==> config.mk <==
export PLATFORM = asap7
export DESIGN_NAME = tff_toggle_gen
export DESIGN_NICKNAME = d
export VERILOG_FILES = /design/src/rtl/tff_toggle_pkg.sv /design/src/rtl/sync_2ff.sv /design/src/rtl/tff_toggle_gen.sv
export SDC_FILE = /design/constraint.sdc
export NUM_CORES = 1
export LEC_CHECK = 0
export BUFFER_PORTS_ARGS = -buffer_cell BUFx2_ASAP7_75t_R
export CAP_MARGIN = 20
export CELL_PAD_IN_SITES_DETAIL_PLACEMENT = 1
export CELL_PAD_IN_SITES_GLOBAL_PLACEMENT = 1
export CORE_ASPECT_RATIO = 0.8
export CORE_MARGIN = 1
export CORE_UTILIZATION = 50
export CORNER = WC
export CTS_BUF_LIST = BUFx4_ASAP7_75t_R
export CTS_CLUSTER_DIAMETER = 8
export DETAILED_ROUTE_END_ITERATION = 6
export PLACE_DENSITY_LB_ADDON = 0.1
export SYNTH_ARGS = -nofsm -noshare
export SYNTH_HDL_FRONTEND = slang
export SYNTH_SLANG_ARGS = --single-unit
==> constraint.sdc <==
# times in ps, capacitances in fF
create_clock -name clk -period 1070 [get_ports clk]
set_clock_uncertainty 20 [all_clocks]
set_input_delay 160.5 -clock clk [delete_from_list [all_inputs] [get_ports clk]]
set_output_delay 160.5 -clock clk [all_outputs]
set_load 0.5 [all_outputs]
==> src/rtl/tff_toggle_pkg.sv <==
// Shared types and default timing constants for the push-button toggle generator.
package tff_toggle_pkg;

    typedef enum logic [2:0] {
        IDLE        = 3'd0,
        DEB_PRESS   = 3'd1,
        PRESSED     = 3'd2,
        REPEAT      = 3'd3,
        DEB_RELEASE = 3'd4
    } tff_state_t;

    localparam int STABLE_CYCLES_DEF = 4;
    localparam int HOLD_CYCLES_DEF   = 8;
    localparam int REPEAT_CYCLES_DEF = 4;
    localparam int CNT_W_DEF         = 16;

endpackage

==> src/rtl/sync_2ff.sv <==
// Two-flop synchronizer for a single asynchronous level; resets to 0.
module sync_2ff (
    input  logic clk,
    input  logic reset,
    input  logic d,
    output logic q
);

    logic s1;

    always_ff @(posedge clk or negedge reset) begin
        if (!reset) begin
            s1 <= 1'b0;
            q  <= 1'b0;
        end else begin
            s1 <= d;
            q  <= s1;
        end
    end

endmodule

==> src/rtl/tff_toggle_gen.sv <==
// Debounces a raw push-button into single-cycle toggle pulses with optional
// hold-to-repeat, and keeps a wrapping count of the pulses emitted.
//
// state       | meaning
// ------------+-----------------------------------------------------------
// IDLE        | button released and stable
// DEB_PRESS   | button seen high, waiting for STABLE_CYCLES of high
// PRESSED     | press accepted, timing the hold before auto-repeat
// REPEAT      | auto-repeat active, pulse every REPEAT_CYCLES
// DEB_RELEASE | button seen low, waiting for STABLE_CYCLES of low
module tff_toggle_gen
    import tff_toggle_pkg::*;
#(
    parameter int STABLE_CYCLES = STABLE_CYCLES_DEF,
    parameter int HOLD_CYCLES   = HOLD_CYCLES_DEF,
    parameter int REPEAT_CYCLES = REPEAT_CYCLES_DEF,
    parameter int CNT_W         = CNT_W_DEF
) (
    input  logic       clk,
    input  logic       reset,
    input  logic       btn_in,
    input  logic       enable,
    output logic       t_pulse,
    output logic       btn_level,
    output logic [7:0] pulse_count,
    output logic       busy
);

    localparam logic [CNT_W-1:0] STABLE_LAST = CNT_W'(STABLE_CYCLES - 1);
    localparam logic [CNT_W-1:0] HOLD_LAST   = CNT_W'(HOLD_CYCLES - 1);
    localparam logic [CNT_W-1:0] REPEAT_LAST = CNT_W'(REPEAT_CYCLES - 1);
    localparam bit               HOLD_EN     = (HOLD_CYCLES != 0);

    logic             btn_sync;
    tff_state_t       state;
    logic [CNT_W-1:0] cnt;

    sync_2ff u_sync (
        .clk   (clk),
        .reset (reset),
        .d     (btn_in),
        .q     (btn_sync)
    );

    // cnt free-runs and is cleared on every transition; each branch that
    // changes state overrides the default increment.
    always_ff @(posedge clk or negedge reset) begin
        if (!reset) begin
            state       <= IDLE;
            cnt         <= '0;
            t_pulse     <= 1'b0;
            btn_level   <= 1'b0;
            pulse_count <= 8'd0;
            busy        <= 1'b0;
        end else begin
            t_pulse <= 1'b0;
            cnt     <= cnt + CNT_W'(1);
            case (state)
                IDLE: begin
                    if (btn_sync) begin
                        state <= DEB_PRESS;
                        cnt   <= '0;
                        busy  <= 1'b1;
                    end
                end
                DEB_PRESS: begin
                    if (!btn_sync) begin
                        state <= IDLE;
                        cnt   <= '0;
                        busy  <= 1'b0;
                    end else if (cnt == STABLE_LAST) begin
                        state     <= PRESSED;
                        cnt       <= '0;
                        btn_level <= 1'b1;
                        t_pulse   <= enable;
                        if (enable) pulse_count <= pulse_count + 8'd1;
                    end
                end
                PRESSED: begin
                    if (!btn_sync) begin
                        state <= DEB_RELEASE;
                        cnt   <= '0;
                    end else if (HOLD_EN && (cnt == HOLD_LAST)) begin
                        state   <= REPEAT;
                        cnt     <= '0;
                        t_pulse <= enable;
                        if (enable) pulse_count <= pulse_count + 8'd1;
                    end
                end
                REPEAT: begin
                    if (!btn_sync) begin
                        state <= DEB_RELEASE;
                        cnt   <= '0;
                    end else if (cnt == REPEAT_LAST) begin
                        cnt     <= '0;
                        t_pulse <= enable;
                        if (enable) pulse_count <= pulse_count + 8'd1;
                    end
                end
                DEB_RELEASE: begin
                    if (btn_sync) begin
                        // Bounce back to pressed: hold timing starts over.
                        state <= PRESSED;
                        cnt   <= '0;
                    end else if (cnt == STABLE_LAST) begin
                        state     <= IDLE;
                        cnt       <= '0;
                        btn_level <= 1'b0;
                        busy      <= 1'b0;
                    end
                end
                default: begin
                    state <= IDLE;
                    cnt   <= '0;
                    busy  <= 1'b0;
                end
            endcase
        end
    end

endmodule

==> results of run 1 <==
## cells by family (layout without fill, tap and decap cells)
logic type	count (synthesis)	count (layout)	share of synthesized area
compound gates	31	31	0.1350
buf+inv	24	40	0.04746
simple gates	79	79	0.2898
other cells	1	32	0.001695
flops	32	32	0.4701
xor+xnor	9	9	0.05593
## sequential cells by signal (all words and copies together), names as in the netlist
| register | flops |
|---|---|
| btn_level | 1 |
| u_sync.q | 1 |
| u_sync.s1 | 1 |
| busy | 1 |
| state | 3 |
| pulse_count | 8 |
| t_pulse | 1 |
| cnt | 16 |
## per-stage QoR
step           area (sq um)  setup slack (ps)
2_1_floorplan         27.16             545.2
3_3_place_gp          29.09             535.2
3_5_place_dp          29.09             526.7
4_1_cts               29.86             522.0
5_1_grt               29.86             511.7
6_report              29.86             524.8
## path summary, 6_finish.rpt
path / from / to / slack (ps) / cells past startpoint
max: cnt[0] / cnt[15] / 525 / 5
min: u_sync.s1 / u_sync.q / 57 / 1
max reg2reg: cnt[0] / cnt[15] / 525 / 5
min reg2reg: u_sync.s1 / u_sync.q / 57 / 1
max in group asynchronous: reset / pulse_count[6] / 883 / 1
min in group asynchronous: reset / cnt[9] / 102 / 1
## layer usage
| layer | share of wire | wire length [um] | vias to the layer above | track usage |
|---|---|---|---|---|
| M1 | - | - | 681 | - |
| M2 | 0.38 | 198 | 1058 | 0.1840 |
| M3 | 0.52 | 272 | 97 | 0.1623 |
| M4 | 0.077 | 40 | 14 | 0.02477 |
| M5 | 0.019 | 10 | 2 | 0.01987 |
| M6 | 0 | 0 | 0 | 0 |
| M7 | 0 | 0 | - | 0 |
## where the power goes
group          switching, mW  internal, mW  total (mW)
combinational        0.00946       0.00884      0.0185
sequential           0.00352        0.0233      0.0269
clock                0.00882       0.00935      0.0182
## synth_stat cells, drive strengths merged, types with 2 or more instances
| master | number |
|---|---|
| OA21 | 7 |
| OA211 | 5 |
| AND5 | 5 |
| AO21 | 5 |
| INV | 18 |
| OR2 | 4 |
| DFFASRHQN | 32 |
| XNOR2 | 5 |
| OR4 | 2 |
| XOR2 | 4 |
| OR5 | 3 |
| AND3 | 18 |
| AND2 | 11 |
| AOI21 | 3 |
| AND4 | 12 |
| OR3 | 6 |
| NOR2 | 3 |
| OAI21 | 7 |
| BUF | 6 |
| NAND2 | 14 |
## layout make-up
class,instances,area [sq um]
Inverter,18,0.7873
Multi-Input combinational cell,119,12.41
Clock inverter,1,0.05832
Tie cell,32,1.400
Clock buffer,7,0.7144
Timing Repair Buffer,14,1.021
Sequential cell,32,12.13
Fill cell,375,19.77
Tap cell,46,1.341
## critical path: stages (launching register included)
cell,delay [ps]
DFFASRHQNx1,118
OR5x1,108
OR5x1,100
OR5x1,87
XOR2x2,57
AND2x4,27
==> impl_metrics.yaml, run 1 <==
logic_synthesis:
  synth.avg_cell_area_sq_um: 0.1466
  syn_inst: 176
  synthTopCellsByArea: "DFFASRHQNx1 (47%), AND3x1 (6.1%), AND4x1 (4.7%)"
  yosys.area.top_type: "DFFASRHQNx1"
  ys_warn_count: 1
  ys_seq_area_frac: 0.4701
  synth_top_cell_area_share: 0.4701
  ys_types: 27
  synth_seq_cells: 32
  syn_area_sq_um: 25.81
  synthArstFlopShare: 1.000
  synthFlopType: "DFFASRHQNx1"
sta:
  fin_crit_ps: 545.2
  fin_crit_sh: 0.5095
  fmax_ghz: 1.834
  tightestPinTransition_ps: 214.6
  tns_ps: 0
  setup_viol: 0
  grt_setup_unrepaired: "no"
  hold_ws_ps: 57.44
  hold_viol: 0
  relSlewSlack: 0.3294
  drv_slew: 0
detailed_routing:
  routed_wl_um: 521
  via_count: 1852
  detail_route.vias_per_cell: 6.885
  ant_nets: 0
  drt-pass1-iter-count: 3
  drtIter0Drc: 38
  drc: 0
  wl_per_cell_um: 1.937
critical_path:
  crit_path_max_fanout: 6
  path_class: "flip-flop to flip-flop"
  required_ps: 1099
  cp-end-kind: "flip-flop"
  start_kind: "flip-flop"
  cp.arrival_ps: 574
layout:
  mostFrequentLayoutCells: "DFFASRHQNx1 (32), TIEHIx1 (32), INVx1 (18), AND3x1 (18)"
  final_util: 0.6016
  fin_nets: 226
  area_growth_pct: 15.70
  instances_no_fill: 269
  drive_above_1_share: 0.2601
  antennaDiodeCount: 0
cts:
  cts_tree: "built"
  htree_levels: 2
  root_buffer: "BUFx4"
  postCtsHoldBufs: 0
  clk_pin_slew_ps: 30
  clock_sinks: 32
  clockBufferDepth: 2
  cts_resized: 0
  clock_latency_ps: 77
  postCtsSetupBuffers: 0
  cts_buffers: 5
grt:
  gr-total-overflow: 0
  grt_max_degree: 33
  grt_usage: 0.07996
  grt_pass1_vias: 1641
  grt_pass1_wl_um: 825
power_and_ir_drop:
  finalPower_mw: 0.06362
  ir_drop_mv: 0.8654
  powerDensity_mw_per_mm2: 2131
  p_leak_nw: 312.1
placed_design:
  place_inst: 261
  port_buffers: 14
  hpwl_um: 398.9
  routabilityCongestion: 0.5117
die:
  rows: 23
  dieWidth_um: 10.03
  core_sq_um: 49.63
  die_y_um: 8.426
  dieArea_sq_um: 84.53
  start_util: 0.5200
  io_pins: 15
run:
  cap_viol_max_count: 0
status:
  outcome: "finished clean"
worst_hold_path:
  hp-class: "flip-flop to flip-flop"
Note: power is estimated with default switching activity, not from simulation.
==> inputs of run 2 (changes only) <==
--- a/config.mk
+++ b/config.mk
@@ -5,13 +5,14 @@
 export SDC_FILE = /design/constraint.sdc
 export NUM_CORES = 1
 export LEC_CHECK = 0
+export ABC_AREA = 1
 export BUFFER_PORTS_ARGS = -buffer_cell BUFx2_ASAP7_75t_R
 export CAP_MARGIN = 20
 export CELL_PAD_IN_SITES_DETAIL_PLACEMENT = 1
 export CELL_PAD_IN_SITES_GLOBAL_PLACEMENT = 1
 export CORE_ASPECT_RATIO = 0.8
 export CORE_MARGIN = 1
-export CORE_UTILIZATION = 50
+export CORE_UTILIZATION = 45
 export CORNER = WC
 export CTS_BUF_LIST = BUFx4_ASAP7_75t_R
 export CTS_CLUSTER_DIAMETER = 8
==> constraint.sdc (replaced) <==
# times in ps, capacitances in fF
create_clock -name clk -period 440 [get_ports clk]
set_clock_uncertainty 20 [all_clocks]
set_input_delay 66 -clock clk [delete_from_list [all_inputs] [get_ports clk]]
set_output_delay 66 -clock clk [all_outputs]
set_load 0.5 [all_outputs]
==> run 2 against run 1 <==
Effect of this change: synthesized cell count is 32% higher; sequential power rose to 2.6 times the previous value; clock power is 120% higher; fmax rose by 31%; critical path type unchanged.
==> impl_metrics.yaml, run 2 <==
status:
  outcome: "finished clean"
cts:
  clock_sinks: 32
  root_buffer: "BUFx4"
  clockBufferDepth: 2
  clock_latency_ps: 79
  htree_levels: 2
  cts_tree: "built"
  cts_buffers: 5
  clk_pin_slew_ps: 31
power_and_ir_drop:
  ir_drop_mv: 2.002
  finalPower_mw: 0.2304
  powerDensity_mw_per_mm2: 6220
  p_leak_nw: 384.9
grt:
  grt_pass1_vias: 2107
  grt_pass1_wl_um: 958
  grt_max_degree: 33
  gr-total-overflow: 0
  grt_usage: 0.07143
sta:
  relSlewSlack: 0.3034
  grt_setup_unrepaired: "no"
  fin_crit_sh: 0.9438
  tns_ps: 0
  fmax_ghz: 2.408
  hold_viol: 0
  fin_ws_ps: 24.75
  drv_slew: 0
  tightestPinTransition_ps: 222.9
  fin_crit_ps: 415.3
  setup_viol: 0
logic_synthesis:
  synthTopCellsByArea: "DFFASRHQNx1 (39%), NAND2x1 (9.2%), OAI21x1 (7.8%)"
  ys_warn_count: 1
  yosysMostFrequentCell: "NAND2x1"
  synth.avg_cell_area_sq_um: 0.1349
  ys_types: 29
  synthFlopType: "DFFASRHQNx1"
  synth_seq_cells: 32
  synth_common_cells: "NAND2x1 (33), DFFASRHQNx1 (32), NOR2x1 (27)"
  yosys.area.top_type: "DFFASRHQNx1"
  synthArstFlopShare: 1.000
  syn_area_sq_um: 31.30
  ys_seq_area_frac: 0.3875
  synth_top_cell_area_share: 0.3875
  syn_inst: 232
detailed_routing:
  drt-pass1-iter-count: 2
  via_count: 2100
  detail_route.vias_per_cell: 5.882
  wl_per_cell_um: 1.580
  routed_wl_um: 564
  drtIter0Drc: 40
  ant_nets: 0
  drc: 0
layout:
  drive_above_1_share: 0.2838
  area_growth_pct: 18.31
  regMostFlops: "cnt"
  antennaDiodeCount: 0
  top_regs: "cnt (16), pulse_count (8), state (3)"
  largest_reg_flops: 16
  final_common_cell: "BUFx2"
  fin_nets: 306
  final_util: 0.5469
  mostFrequentLayoutCells: "BUFx2 (37), NAND2x1 (33), DFFASRHQNx1 (32), TIEHIx1 (32), NOR2x1 (26)"
critical_path:
  path_class: "flip-flop to flip-flop"
  crit_path_max_fanout: 6
  start_kind: "flip-flop"
  path_cells: "NOR2x2 > AND2x2 > NAND2x1 > NOR2x1 > NAND2x1 > NAND2x1 > AOI21x1"
  rr_endpoint: "cnt[9]"
  crit_path_end: "cnt[9]"
  cp-end-kind: "flip-flop"
  cp.depth: 7
  crit_path_frequent_cell: "NAND2x1"
  crit_slowest_cell: "DFFASRHQNx1"
  max_stage_delay_ps: 111
  cp_num_buf_inv: 0
  required_ps: 469
  critPathTopFamily: "simple AND/OR/NAND/NOR gates"
  r2r-start: "cnt[0]"
  worstSetupStartpoint: "cnt[0]"
  rr_worst_depth: 7
  cp.arrival_ps: 445
  regToRegSetupSlack_ps: 25
worst_hold_path:
  hp-class: "input port to asynchronous set/reset pin"
die:
  start_util: 0.4623
  rows: 27
  die_y_um: 9.459
  dieWidth_um: 11.32
  dieArea_sq_um: 107.1
  core_sq_um: 67.71
  io_pins: 15
placed_design:
  routabilityCongestion: 0.5478
  hpwl_um: 453.8
  port_buffers: 14
  pre_cts_ws_ps: 20.98
run:
  cap_viol_max_count: 0
[run 2: worst min path at each step]
| stage | start | to | slack, ps | cells after the start |
|---|---|---|---|---|
| after floorplan | reset | btn_level | 18 | 0 |
| after global placement | u_sync.s1 | u_sync.q | 51 | 1 |
| after detailed placement | btn_in | u_sync.s1 | 54 | 1 |
| after CTS | reset | pulse_count[4] | 9 | 1 |
| after global routing | reset | pulse_count[4] | 11 | 1 |
| final | reset | pulse_count[2] | 5 | 1 |
[run 2: cells by family (layout without fill, tap and decap cells)]
kind of cell	after synthesis	count (layout)	synth area share
other	1	32	0.001397
DFF	32	32	0.3875
buffers and inverters	37	77	0.07033
and+or+nand+nor	113	113	0.3531
AOI/OAI and AO/OA	41	41	0.1467
xor gates and xnor gates	8	8	0.04099
[run 2: area by class of cell]
class	instances	area, sq um
Inverter	31	1.473
Tie cell	32	1.400
Sequential cell	32	12.13
Tap cell	54	1.575
Clock buffer	5	0.5103
Clock inverter	3	0.1750
Timing Repair Buffer	38	2.785
Multi-Input combinational cell	162	16.99
Fill cell	525	30.68
[run 2: metrics by stage]
| stage | instance area [sq um] | hold WS (ps) | std cells |
|---|---|---|---|
| 6_report | 37.03 | 4.520 | 357 |
| 3_5_place_dp | 36.14 | 53.92 | 347 |
| 2_1_floorplan | 32.66 | 17.75 | 263 |
| 3_3_place_gp | 36.14 | 51.36 | 347 |
| 4_1_cts | 36.97 | 9.099 | 357 |
| 5_1_grt | 37.03 | 11.14 | 357 |
[run 2: metal layers]
layer / global-route usage / wire (um) / up-vias / share of wire
M1: - / - / 849 / -
M2: 0.1680 / 252 / 1174 / 0.45
M3: 0.1422 / 274 / 60 / 0.49
M4: 0.01882 / 22 / 17 / 0.039
M5: 0.01837 / 14 / 0 / 0.025
M6: 0 / 0 / 0 / 0
M7: 0 / 0 / - / 0
[run 2: worst reg2reg max path, delay by kind of cell (launching register included)]
| family | cells | stage delay [ps] |
|---|---|---|
| AO/OA/AOI/OAI | 1 | 20 |
| flip-flops | 1 | 111 |
| AND/OR/NAND/NOR | 6 | 235 |
[run 2: power breakdown]
part | internal, mW | switching [mW]
Sequential | 0.0590 | 0.0111
Combinational | 0.0494 | 0.0697
Clock | 0.0174 | 0.0233
[run 2: timing repair]
item / in CTS / in global routing
hold buffers: 2 / 0
setup endpoints to repair: 0 / 2
setup buffers: 0 / 0
hold endpoints to repair: 1 / 0
resized for setup: 0 / 1
